<file path="src/rtl/tausworthe_gen_if.sv">
// Word stream carrying packed LFSR bits from the generator to its consumer.
// word_data is held stable while word_valid=1 and word_ready=0.
interface tausworthe_gen_if #(
  parameter int WORD_BITS = 8
) ();
  logic [WORD_BITS-1:0] word_data;
  logic                 word_valid;
  logic                 word_ready;

  modport master (
    output word_data,
    output word_valid,
    input  word_ready
  );

  modport slave (
    input  word_data,
    input  word_valid,
    output word_ready
  );
endinterface

</file>
<file path="src/rtl/tausworthe_gen.sv">
// Fibonacci LFSR (left shift, MSB is the serial output) with zero-safe seed
// loading and packing of WORD_BITS bits per word onto a valid/ready stream.
module tausworthe_gen #(
  parameter int               WIDTH       = 8,
  parameter logic [WIDTH-1:0] TAPS        = 8'b10111000,
  parameter logic [WIDTH-1:0] RESET_VALUE = 8'b10101010,
  parameter int               WORD_BITS   = 8
) (
  input  logic                    clk,
  input  logic                    rst,
  input  logic                    en,
  input  logic                    load,
  input  logic [WIDTH-1:0]        seed,
  output logic                    out,
  output logic                    seed_fixed,
  tausworthe_gen_if.master        word
);

  localparam int               CNT_W    = (WORD_BITS > 1) ? $clog2(WORD_BITS) : 1;
  localparam logic [CNT_W-1:0] CNT_LAST = CNT_W'(WORD_BITS - 1);

  generate
    if (WIDTH < 2)            $error("tausworthe_gen: WIDTH must be at least 2");
    if (WORD_BITS < 1)        $error("tausworthe_gen: WORD_BITS must be at least 1");
    if (TAPS[WIDTH-1] != 1'b1) $error("tausworthe_gen: TAPS MSB must be set");
    if (RESET_VALUE == '0)    $error("tausworthe_gen: RESET_VALUE must be non-zero");
  endgenerate

  function automatic logic parity(input logic [WIDTH-1:0] v);
    return ^v;
  endfunction

  // An all-zero state would lock the LFSR, so it is swapped for the reset value.
  function automatic logic [WIDTH-1:0] fix_seed(input logic [WIDTH-1:0] s);
    return (s == '0) ? RESET_VALUE : s;
  endfunction

  // Widened so that WORD_BITS=1 needs no special case.
  function automatic logic [WORD_BITS-1:0] shift_in(input logic [WORD_BITS-1:0] s,
                                                     input logic               b);
    logic [WORD_BITS:0] t;
    t = {s, b};
    return t[WORD_BITS-1:0];
  endfunction

  logic [WIDTH-1:0]     state_p0;
  logic [CNT_W-1:0]     cnt_p0;
  logic [WORD_BITS-1:0] shreg_p0;
  logic [WORD_BITS-1:0] word_p1;
  logic                 vld_p1;
  logic                 fixed_p1;

  logic                 fb;
  logic                 adv;
  logic                 consume;
  logic                 last;
  logic [WORD_BITS-1:0] packed_word;

  always_comb begin
    fb          = parity(state_p0 & TAPS);
    adv         = en & ~load & (~vld_p1 | word.word_ready);
    consume     = vld_p1 & word.word_ready;
    last        = (cnt_p0 == CNT_LAST);
    packed_word = shift_in(shreg_p0, state_p0[WIDTH-1]);
  end

  // Stage p0: generator state, bit counter and partial-word shift register
  always_ff @(posedge clk) begin
    if (rst) begin
      state_p0 <= RESET_VALUE;
      cnt_p0   <= '0;
      shreg_p0 <= '0;
    end else if (load) begin
      state_p0 <= fix_seed(seed);
      cnt_p0   <= '0;
      shreg_p0 <= '0;
    end else if (adv) begin
      state_p0 <= {state_p0[WIDTH-2:0], fb};
      shreg_p0 <= packed_word;
      cnt_p0   <= last ? '0 : cnt_p0 + CNT_W'(1);
    end
  end

  // Stage p1: completed word register, valid flag and zero-seed pulse
  always_ff @(posedge clk) begin
    if (rst) begin
      word_p1  <= '0;
      vld_p1   <= 1'b0;
      fixed_p1 <= 1'b0;
    end else begin
      fixed_p1 <= load & (seed == '0);
      if (adv && last) begin
        word_p1 <= packed_word;
        vld_p1  <= 1'b1;
      end else if (consume) begin
        vld_p1  <= 1'b0;
      end
    end
  end

  assign out             = state_p0[WIDTH-1];
  assign seed_fixed      = fixed_p1;
  assign word.word_data  = word_p1;
  assign word.word_valid = vld_p1;

endmodule

</file>
<file path="src/flat_wrapper.sv">
// flat-port wrapper written by rule: the top's interface ports become plain ports
module tausworthe_gen_flat 
#(
  parameter int               WIDTH       = 8,
  parameter logic [WIDTH-1:0] TAPS        = 8'b10111000,
  parameter logic [WIDTH-1:0] RESET_VALUE = 8'b10101010,
  parameter int               WORD_BITS   = 8
)
  (clk, rst, en, load, seed, out, seed_fixed, word_word_data, word_word_valid, word_word_ready);
  tausworthe_gen_if #(.WORD_BITS(WORD_BITS)) word_i ();
  input  logic clk;
  input  logic rst;
  input  logic en;
  input  logic load;
  input  logic [WIDTH-1:0] seed;
  output logic out;
  output logic seed_fixed;
  output wire logic [$bits(word_i.word_data)-1:0] word_word_data;
  output wire logic [$bits(word_i.word_valid)-1:0] word_word_valid;
  input wire logic [$bits(word_i.word_ready)-1:0] word_word_ready;
  assign word_word_data = word_i.word_data;
  assign word_word_valid = word_i.word_valid;
  assign word_i.word_ready = word_word_ready;
  tausworthe_gen #(.WIDTH(WIDTH), .TAPS(TAPS), .RESET_VALUE(RESET_VALUE), .WORD_BITS(WORD_BITS)) u_core (.clk(clk), .rst(rst), .en(en), .load(load), .seed(seed), .out(out), .seed_fixed(seed_fixed), .word(word_i));
endmodule
</file>
<file path="config.mk">
export PLATFORM = asap7
export DESIGN_NAME = tausworthe_gen_flat
export DESIGN_NICKNAME = d
export VERILOG_FILES = /design/src/rtl/tausworthe_gen_if.sv /design/src/rtl/tausworthe_gen.sv /design/src/flat_wrapper.sv
export SDC_FILE = /design/constraint.sdc
export NUM_CORES = 1
export LEC_CHECK = 0
export BUFFER_PORTS_ARGS = -buffer_cell BUFx4_ASAP7_75t_R
export CORE_MARGIN = 1
export CORE_UTILIZATION = 45
export CORNER = BC
export DETAILED_ROUTE_END_ITERATION = 16
export MAX_ROUTING_LAYER = M5
export PLACE_DENSITY = 0.75
export SYNTH_ARGS = -nofsm -noshare
export SYNTH_HDL_FRONTEND = slang
export SYNTH_SLANG_ARGS = --single-unit
</file>
<file path="constraint.sdc">
# times in ps, capacitances in fF
create_clock -name clk -period 172 [get_ports clk]
set_input_delay 8.6 -clock clk [delete_from_list [all_inputs] [get_ports clk]]
set_output_delay 8.6 -clock clk [all_outputs]
set_load 1 [all_outputs]
</file>
# Word level (Yosys, flattened, before mapping)

Index checks and enable logic that the tools add are counted.

Shift-type cells: 0
$add $sub $neg: 1
Equal/unequal tests: 1
Multipliers: 0
Reductions and logical operators: 6
Div/mod/pow operators: 0
Order comparisons: 0
Bitwise operators: 7
Muxes and demuxes: 6

Operators with widths:

| cell                                                          | count |
|---|---|
| 8-bit two-way mux                                             | 3 |
| 8-bit zero test                                               | 1 |
| 8-bit XOR reduction                                           | 1 |
| 1-bit bitwise AND                                             | 4 |
| 2-bit nonzero test                                            | 2 |
| 3-bit by 1-bit adder with 3-bit output, second input constant | 1 |
| 3-bit equality test, second input constant                    | 1 |
| 3-bit two-way mux                                             | 1 |
| 1-bit two-way mux                                             | 2 |
| 1-bit NOT                                                     | 2 |
| 2-bit OR reduction                                            | 1 |
| 1-bit logical AND                                             | 1 |
| 1-bit bitwise OR                                              | 1 |

Output and inout port bits: 11
Register bits after elaboration: 28
Bits in read-only memories: 0
Word-level logic and storage cells: 27
Bits of input ports: 13
Memories kept: 0
Bits in latches: 0
RAM bits: 0

# Depth between registers and ports, before layout

Gate-level depths: netlist (run 1).

Depth in word-level cells: 5
Depth in mapped cells: 5
Mapped depth without buffers: 4

# Worst setup path after synthesis (run 1)

Ideal clock, no wire load.

Path type: register to register
From: reg u_core.vld_p1 (netlist: u_core.word.word_valid)
To: reg u_core.word_p1[3] (netlist: u_core.word.word_data[3])
Arrival: 152.6 ps
Cell stages (with the launch flop): 6
Period minus slack after synthesis: 167.8 ps
Path slack: 4.2 ps
Required time: 156.8 ps
Buffers on the path: 1
Library setup time: 15.2 ps
Cells stage by stage: DFFHQNx1 > OAI21x1 > NOR3x2 > BUFx6f > NAND2x1 > OA211x2

Cells in the longest elaborated chain, start to end: 4

RTL lines:

| what                   | line                 | source |
|---|---|---|
| start, declared        | tausworthe_gen.sv:50 | `logic vld_p1;` |
| start signal, assigned | tausworthe_gen.sv:88 | `vld_p1 <= 1'b0;` |
| start signal, assigned | tausworthe_gen.sv:94 | `vld_p1 <= 1'b1;` |
| start signal, assigned | tausworthe_gen.sv:96 | `vld_p1 <= 1'b0;` |
| 1-bit NOT              | tausworthe_gen.sv:61 | `adv = en & ~load & (~vld_p1 \| word.word_ready);` |
| 1-bit bitwise OR       | tausworthe_gen.sv:61 |  |
| 1-bit bitwise AND      | tausworthe_gen.sv:61 |  |
| 1-bit logical AND      | tausworthe_gen.sv:92 | `if (adv && last) begin` |
| end signal, assigned   | tausworthe_gen.sv:93 | `word_p1 <= packed_word;` |
| end, declared          | tausworthe_gen.sv:49 | `logic [WORD_BITS-1:0] word_p1;` |

No other way between the ends.
A chain may end at the register's enable or synchronous reset.

# Final worst setup path (run 1)

From: reg u_core.vld_p1 (netlist: u_core.word.word_valid)
To: reg u_core.word_p1[5] (netlist: u_core.word.word_data[5])

The elaborated chain is that of the path after synthesis.

==> results of run 1 <==
[power by group through the flow]
stage                     Combinational (mW)  Sequential (mW)  Clock (mW)
after global placement                0.0717            0.270           0
after detailed placement              0.0724            0.270           0
after CTS                             0.0756            0.261      0.0952
final                                 0.0760            0.261      0.0937
after global routing                  0.0791            0.262       0.101
after floorplan                       0.0542            0.270           0
[per-stage QoR]
stage                     hold WS (ps)  util, %  power, mW  instances
after global placement            28.3     56.0      0.342        208
after floorplan                   14.6        -      0.324        141
after CTS                        0.379     57.7      0.432        217
final                             2.31     57.9      0.431        218
after detailed placement          28.9     56.0      0.343        208
after global routing             0.859     57.9      0.441        218
[final cells by class]
type	instances	area, sq um
multi-input combinational	84	8.92
clock buffer	3	0.219
fill	211	16.7
timing repair buffer	35	3.30
tap	46	1.34
inverter	22	0.962
sequential	28	8.16
[metal layers]
| layer | wire [um] | track usage [%] |
|---|---|---|
| M2 | 125 | 13.2 |
| M3 | 152 | 11.8 |
| M4 | 27 | 1.86 |
| M5 | 18 | 2.52 |
| M6 | 0 | - |
| M7 | 0 | - |
[path summary, 6_finish.rpt]
| kind | from | end | slack (ps) | cells past startpoint |
|---|---|---|---|---|
| worst min register to register | u_core.cnt_p0[1]$_SDFFE_PP0P_ | u_core.cnt_p0[1]$_SDFFE_PP0P_ | 49 | 2 |
| worst max-delay path | u_core.word.word_valid$_SDFFE_PP0P_ | u_core.word.word_data[5]$_SDFFE_PP0P_ | 12 | 4 |
| worst min-delay path | seed[2] | u_core.state_p0[2]$_SDFFE_PP0P_ | 2 | 3 |
| worst max register to register | u_core.word.word_valid$_SDFFE_PP0P_ | u_core.word.word_data[5]$_SDFFE_PP0P_ | 12 | 4 |
[state kept, by name (all words and copies together), names as in the netlist]
name,cells
u_core.state_p0,8
u_core.word.word_valid,1
u_core.cnt_p0,3
u_core.word.word_data,8
u_core.shreg_p0,7
u_core.seed_fixed,1
[critical path, cell delays in order, from the launching register on]
cell      delay, ps
DFFHQNx1         45
OAI21x1          35
NOR3x2           36
NAND2x1          14
OA211x2          21
[cell usage after synthesis, drive strengths merged]
| library cell | number | area share, % |
|---|---|---|
| NOR3 | 1 | 1.6 |
| OA211 | 21 | 13 |
| OA21 | 6 | 3.3 |
| XNOR2 | 4 | 3.4 |
| AO32 | 1 | 0.63 |
| AOI21 | 2 | 1.3 |
| OAI21 | 7 | 4.4 |
| AO221 | 1 | 0.78 |
| NAND2 | 22 | 10 |
| OR4 | 2 | 1.1 |
| DFFHQN | 28 | 44 |
| INV | 22 | 5.2 |
| AND2 | 5 | 2.3 |
| BUF | 7 | 3.1 |
| NOR2 | 4 | 1.9 |
| AND3 | 3 | 1.4 |
| OR3 | 4 | 1.9 |
| AO21 | 1 | 0.47 |
[logic make-up (layout without fill, tap and decap cells)]
group	after synthesis	in the layout	synth area share [%]
and+or+nand+nor	41	41	20.5
DFF	28	28	43.8
AOI/OAI and AO/OA	39	39	23.9
buffers and inverters	29	60	8.29
xor gates and xnor gates	4	4	3.44
[what timing repair did]
item	CTS	global route
hold endpoints to repair	7	1
setup buffers	0	0
hold buffers	6	1
==> results.json, run 1 <==
{
  "final-setup-viol-count": 0,
  "post-route-period-util_pct": 92.8,
  "cp.required_ps": 202,
  "layout.nets": 187,
  "layout_commonest_cell": "DFFHQNx1",
  "final_cell_mix": "DFFHQNx1 (28), BUFx4 (23), INVx1 (22), NAND2x1 (22), OA211x2 (21)",
  "end_kind": "flop",
  "die_w_um": 8.43,
  "ctsHtreeMaxLevel": 1,
  "design.core.area_sq_um": 39.6,
  "cp_data_arrival_time_ps": 189,
  "dr.first_iter.drc_count": 39,
  "cts_tree": "built",
  "critPathKind": "reg2reg",
  "grt_pass1_wl_um": 540,
  "stdcell_area_sq_um": 22.9,
  "grt_max_degree": 15,
  "routed-via-count": 1319,
  "leakage_nw": 14.5,
  "cap_violations": 0,
  "sw_frac_of_total_pct": 25.6,
  "rsz0062_at_grt": "no",
  "synth_cells": 141,
  "clkLatencyLatePin_ps": 37,
  "grt_pass1_vias": 1266,
  "ys_seq_area_share_pct": 43.8,
  "p_sw_mw": 0.110,
  "drc": 0,
  "worst_slack_ps": 12.4,
  "dr.pass1.iters": 3,
  "diodes": 0,
  "synthesis.area_sq_um": 18.6,
  "wirelength_um": 324,
  "detail-route-antenna-nets": 0,
  "hpwlAfterDp_um": 250,
  "timing.setup.tns_ps": 0,
  "gp_congestion": 0.509,
  "worst_slew_pin_slew_ps": 62.9,
  "slew_violations": 0,
  "power.internal_mw": 0.320,
  "power_density_mw_per_mm2": 18800,
  "die_area_sq_um": 71.1,
  "cts_resized": 0,
  "via_per_inst": 6.05,
  "worstPathMaxFanout": 13,
  "combPwrFrac_pct": 17.7,
  "numClockSinks": 28,
  "skew_ps": 2.81,
  "irDropWorstVdd_uv": 5780,
  "portBuffers": 23,
  "start_util_pct": 47.1,
  "place_area_sq_um": 22.2,
  "pre_cts_ws_ps": 12.0,
  "overflow": 0,
  "fmax_mhz": 6270,
  "sequentialPowerShare_pct": 60.6,
  "synth_nets": 154,
  "slew_headroom_pct": 80.3,
  "rows": 23,
  "syn_to_final_growth_pct": 22.9,
  "hold_viol": 0,
  "dieHeight_um": 8.43,
  "syn_avg_cell_area_sq_um": 0.132,
  "wire_per_inst_um": 1.49,
  "start_kind": "flop",
  "status": "finished, final reports clean",
  "ys_ff_latch": 28,
  "clk_pin_slew_ps": 32,
  "pwr-share-clk_pct": 21.8,
  "synth.distinct_cells": 19,
  "pin_count": 24,
  "drive_above_1_share_pct": 43.6,
  "grt.total_usage_pct": 7.85,
  "min_path_type": "in2reg",
  "cts-buffers-inserted": 3,
  "min_period_ps": 160,
  "ys_warn_count": 1,
  "cts_buffer_depth": 2,
  "root_buffer": "BUFx2"
}
Note: power is estimated with default switching activity, not from simulation.
==> run 2, diff against run 1 <==
--- a/config.mk
+++ b/config.mk
@@ -7,11 +7,11 @@
 export LEC_CHECK = 0
 export BUFFER_PORTS_ARGS = -buffer_cell BUFx4_ASAP7_75t_R
 export CORE_MARGIN = 1
-export CORE_UTILIZATION = 45
+export CORE_UTILIZATION = 50
 export CORNER = BC
 export DETAILED_ROUTE_END_ITERATION = 16
 export MAX_ROUTING_LAYER = M5
-export PLACE_DENSITY = 0.75
+export PLACE_DENSITY = 0.81
 export SYNTH_ARGS = -nofsm -noshare
 export SYNTH_HDL_FRONTEND = slang
 export SYNTH_SLANG_ARGS = --single-unit
==> results.json, run 2 (synthesis gave the netlist of run 1 again) <==
{
  "combPwrFrac_pct": 17.5,
  "worstPathCellList": "OAI21x1 -> NOR3x2 -> NAND2x1 -> OA211x2",
  "start_kind": "flop",
  "wire_per_inst_um": 1.43,
  "slowest_stage": "DFFHQNx1",
  "leakage_nw": 14.6,
  "syn_to_final_growth_pct": 24.2,
  "p_sw_mw": 0.119,
  "cp_data_arrival_time_ps": 194,
  "cp.required_ps": 203,
  "power.internal_mw": 0.325,
  "ctsHtreeMaxLevel": 1,
  "via_per_inst": 5.98,
  "layout.nets": 190,
  "design.core.area_sq_um": 35.9,
  "clk_pin_slew_ps": 35,
  "hpwlAfterDp_um": 240,
  "slowest_delay_ps": 45,
  "skew_ps": 3.08,
  "cap_violations": 0,
  "min_path_type": "in2reg",
  "status": "finished, final reports clean",
  "root_buffer": "BUFx2",
  "numClockSinks": 28,
  "timing.setup.tns_ps": 0,
  "pin_count": 24,
  "power_density_mw_per_mm2": 19200,
  "dr.first_iter.drc_count": 46,
  "sequentialPowerShare_pct": 58.8,
  "drive_above_1_share_pct": 44.9,
  "routed-via-count": 1316,
  "grt_pass1_wl_um": 548,
  "final_util_pct": 64.4,
  "cp_top_family": "compound AO/OA/AOI/OAI gates",
  "slew_headroom_pct": 78.4,
  "path_buf_inv": 0,
  "pre_cts_ws_ps": 8.35,
  "layout_commonest_cell": "DFFHQNx1",
  "final-setup-viol-count": 0,
  "diodes": 0,
  "grt_max_degree": 17,
  "rsz0062_at_grt": "no",
  "grt_pass1_vias": 1259,
  "wirelength_um": 315,
  "end_kind": "flop",
  "min_period_ps": 164,
  "slew_violations": 0,
  "final_cell_count_no_fill": 220,
  "final_cell_mix": "DFFHQNx1 (28), BUFx4 (23), INVx1 (22), NAND2x1 (22), OA211x2 (21)",
  "irDropWorstVdd_uv": 6580,
  "start_util_pct": 51.9,
  "rows": 22,
  "hold_viol": 0,
  "dieHeight_um": 8.10,
  "place_area_sq_um": 22.1,
  "worst_slack_ps": 8.29,
  "worst_slew_pin_slew_ps": 69.1,
  "overflow": 0,
  "die_w_um": 8.10,
  "dp.cells": 206,
  "pwr-share-clk_pct": 23.7,
  "gp_congestion": 0.528,
  "grt.total_usage_pct": 8.16,
  "drc": 0,
  "critPathKind": "reg2reg",
  "cts_tree": "built",
  "cts_buffer_depth": 2,
  "clkLatencyLatePin_ps": 39,
  "worstPathMaxFanout": 13,
  "fmax_mhz": 6110,
  "sw_frac_of_total_pct": 26.7,
  "die_area_sq_um": 65.7,
  "stdcell_area_sq_um": 23.1,
  "post-route-period-util_pct": 95.2,
  "portBuffers": 23,
  "detail-route-antenna-nets": 0,
  "cts-buffers-inserted": 3,
  "dr.pass1.iters": 4
}
==> run 2: cell count changes in the layout (fill, tap and decap cells not counted), sizes merged <==
cell	delta
INV	+1
BUF	+3
==> run 2: area by class of cell <==
class | instances | area, sq um
clock buffer | 3 | 0.219
clock inverter | 1 | 0.0729
fill | 182 | 12.8
inverter | 22 | 0.962
multi-input combinational | 84 | 8.92
sequential | 28 | 8.16
tap | 44 | 1.28
timing repair buffer | 38 | 3.51
==> run 2: power groups by stage <==
stage	clock network (mW)	logic [mW]	registers, mW
2_1_floorplan	0	0.0542	0.270
3_3_place_gp	0	0.0716	0.270
3_5_place_dp	0	0.0725	0.270
4_1_cts	0.106	0.0766	0.261
5_1_grt	0.112	0.0807	0.262
6_report	0.105	0.0776	0.261
==> run 2: metrics by stage <==
stage	total power, mW	hold WS (ps)
floorplan	0.324	14.6
global placement	0.342	27.8
detailed placement	0.343	27.9
CTS	0.444	0.145
global route	0.455	0.0765
finish	0.444	1.83
==> run 2: worst min-delay path: stages <==
cell    delay [ps]
BUFx4           16
AND2x2          14
OA21x2          16
==> run 2: metal layers <==
layer  vias to the layer above  wire length (um)  track usage, %
M7                           -                 0               -
M6                           0                 0               -
M5                           0                10            2.16
M4                          19                17            1.50
M3                          64               148            11.5
M2                         695               137            15.4
M1                         538                 -               -
==> run 2: worst paths after layout <==
kind | cells past startpoint | start | slack, ps | endpoint
max | 4 | u_core.word.word_valid$_SDFFE_PP0P_ | 8 | u_core.word.word_data[3]$_SDFFE_PP0P_
min | 3 | seed[6] | 2 | u_core.state_p0[6]$_SDFFE_PP0P_
max reg2reg | 4 | u_core.word.word_valid$_SDFFE_PP0P_ | 8 | u_core.word.word_data[3]$_SDFFE_PP0P_
min reg2reg | 2 | u_core.cnt_p0[1]$_SDFFE_PP0P_ | 50 | u_core.cnt_p0[1]$_SDFFE_PP0P_
==> run 2: timing repair <==
action                                 in CTS  in global routing
hold buffers                                8                  2
setup endpoints to repair                   0                  1
resized for setup                           0                  0
setup buffers                               0                  0
endpoints found under the hold margin       7                  2
==> run 3, diff against run 2 <==
--- a/config.mk
+++ b/config.mk
@@ -11,7 +11,7 @@
 export CORNER = BC
 export DETAILED_ROUTE_END_ITERATION = 16
 export MAX_ROUTING_LAYER = M5
-export PLACE_DENSITY = 0.81
+export PLACE_DENSITY = 0.76
 export SYNTH_ARGS = -nofsm -noshare
 export SYNTH_HDL_FRONTEND = slang
 export SYNTH_SLANG_ARGS = --single-unit
==> constraint.sdc (replaced) <==
# times in ps, capacitances in fF
create_clock -name clk -period 140 [get_ports clk]
set_input_delay 7 -clock clk [delete_from_list [all_inputs] [get_ports clk]]
set_output_delay 7 -clock clk [all_outputs]
set_load 1 [all_outputs]
==> results.json, run 3 (synthesis gave the netlist of run 1 again) <==
{
  "layout.nets": 200,
  "hold_slack_ps": 1.21,
  "slew_headroom_pct": 81.6,
  "hold_viol": 0,
  "finalPower_mw": 0.541,
  "grt_pass1_vias": 1309,
  "min_period_ps": 148,
  "die_area_sq_um": 65.7,
  "start_kind": "flop",
  "wirelength_um": 344,
  "diodes": 0,
  "portBuffers": 23,
  "nFillCells": 192,
  "power.internal_mw": 0.401,
  "gp_congestion": 0.497,
  "fmax_mhz": 6750,
  "rows": 22,
  "post-route-period-util_pct": 106,
  "final-setup-viol-count": 18,
  "end_kind": "flop",
  "clkLatencyLatePin_ps": 38,
  "dr.first_iter.drc_count": 35,
  "skew_ps": 3.35,
  "worstPathMaxFanout": 8,
  "dr.pass1.iters": 2,
  "r2r_setup_slack_ps": -8,
  "p_sw_mw": 0.140,
  "drive_above_1_share_pct": 49.7,
  "grt_max_degree": 15,
  "cp_data_arrival_time_ps": 189,
  "overflow": 0,
  "cts_tree": "built",
  "clk_pin_slew_ps": 34,
  "timing.setup.tns_ps": -99.0,
  "slew_violations": 0,
  "pre_cts_ws_ps": -10.3,
  "rsz0062_at_grt": "yes",
  "power_density_mw_per_mm2": 22400,
  "pin_count": 24,
  "hpwlAfterDp_um": 257,
  "pwr-share-clk_pct": 21.5,
  "drc": 0,
  "failed_checks": "negative setup slack",
  "grt_pass1_wl_um": 561,
  "dp.cells": 215,
  "start_util_pct": 51.9,
  "cap_violations": 0,
  "min_path_type": "in2reg",
  "critPathKind": "reg2reg",
  "detail-route-antenna-nets": 0,
  "numClockSinks": 28,
  "status": "complete, but fails checks",
  "ctsHtreeMaxLevel": 1,
  "combPwrFrac_pct": 19.3,
  "design.core.area_sq_um": 35.9,
  "via_per_inst": 5.95,
  "cp.required_ps": 180,
  "final_cell_count_no_fill": 229,
  "wire_per_inst_um": 1.50,
  "dieHeight_um": 8.10,
  "stdcell_area_sq_um": 24.2,
  "register_area_sq_um": 8.16,
  "cts_buffer_depth": 2,
  "routed-via-count": 1362,
  "root_buffer": "BUFx2",
  "cts-buffers-inserted": 3,
  "syn_to_final_growth_pct": 29.7,
  "leakage_nw": 15.9,
  "multiInputGateArea_sq_um": 9.07,
  "final_util_pct": 67.2,
  "final_cell_mix": "DFFHQNx1 (28), BUFx4 (23), INVx1 (22)",
  "sw_frac_of_total_pct": 25.8,
  "place_area_sq_um": 23.0,
  "die_w_um": 8.10,
  "irDropWorstVdd_uv": 7570,
  "sequentialPowerShare_pct": 59.2,
  "layout_commonest_cell": "DFFHQNx1",
  "worst_slack_ps": -8.25,
  "grt.total_usage_pct": 8.67,
  "worst_slew_pin_slew_ps": 58.8
}
## run 3: path summary, 6_finish.rpt
check	from	end	depth (start not counted)
worst max-delay path	u_core.word.word_valid$_SDFFE_PP0P_	u_core.state_p0[4]$_SDFFE_PP0P_	5
worst min register to register	u_core.state_p0[1]$_SDFFE_PP1P_	u_core.state_p0[1]$_SDFFE_PP1P_	2
worst min-delay path	seed[3]	u_core.state_p0[3]$_SDFFE_PP1P_	4
worst max register to register	u_core.word.word_valid$_SDFFE_PP0P_	u_core.state_p0[4]$_SDFFE_PP0P_	5
## run 3: layout make-up
| cell class | count | share of cell area [%] |
|---|---|---|
| Sequential cell | 28 | 33.8 |
| Timing Repair Buffer | 48 | 18.5 |
| Clock buffer | 3 | 0.905 |
| Tap cell | 44 | 5.31 |
| Multi-Input combinational cell | 84 | 37.5 |
| Inverter | 22 | 3.98 |
## run 3: layer usage
metal	GRT usage, %	vias up	routed length, um
M7	-	-	0
M5	3.80	0	25
M1	-	557	-
M6	-	0	0
M4	1.19	22	22
M2	15.2	712	132
M3	12.5	71	162
## run 3: repair_timing
action,4_1_cts,5_1_grt
endpoints found under the hold margin,9,1
setup buffers,2,0
setup endpoints to repair,17,19
hold buffers,8,1
pin swaps,7,4
resized for setup,1,1
## run 3: power groups by stage
stage | combinational, mW | clock (mW) | sequential (mW)
after detailed placement | 0.0971 | 0 | 0.331
after global placement | 0.0960 | 0 | 0.331
after floorplan | 0.0669 | 0 | 0.331
final | 0.104 | 0.116 | 0.320
after global routing | 0.109 | 0.125 | 0.321
after CTS | 0.103 | 0.117 | 0.320
## run 3: critical path, cell delays in order, from the launching register on
cell,delay [ps]
DFFHQNx1,44
OAI21x1,30
BUFx3,28
NAND2x1,7
OA211x2,25
OA21x2,17
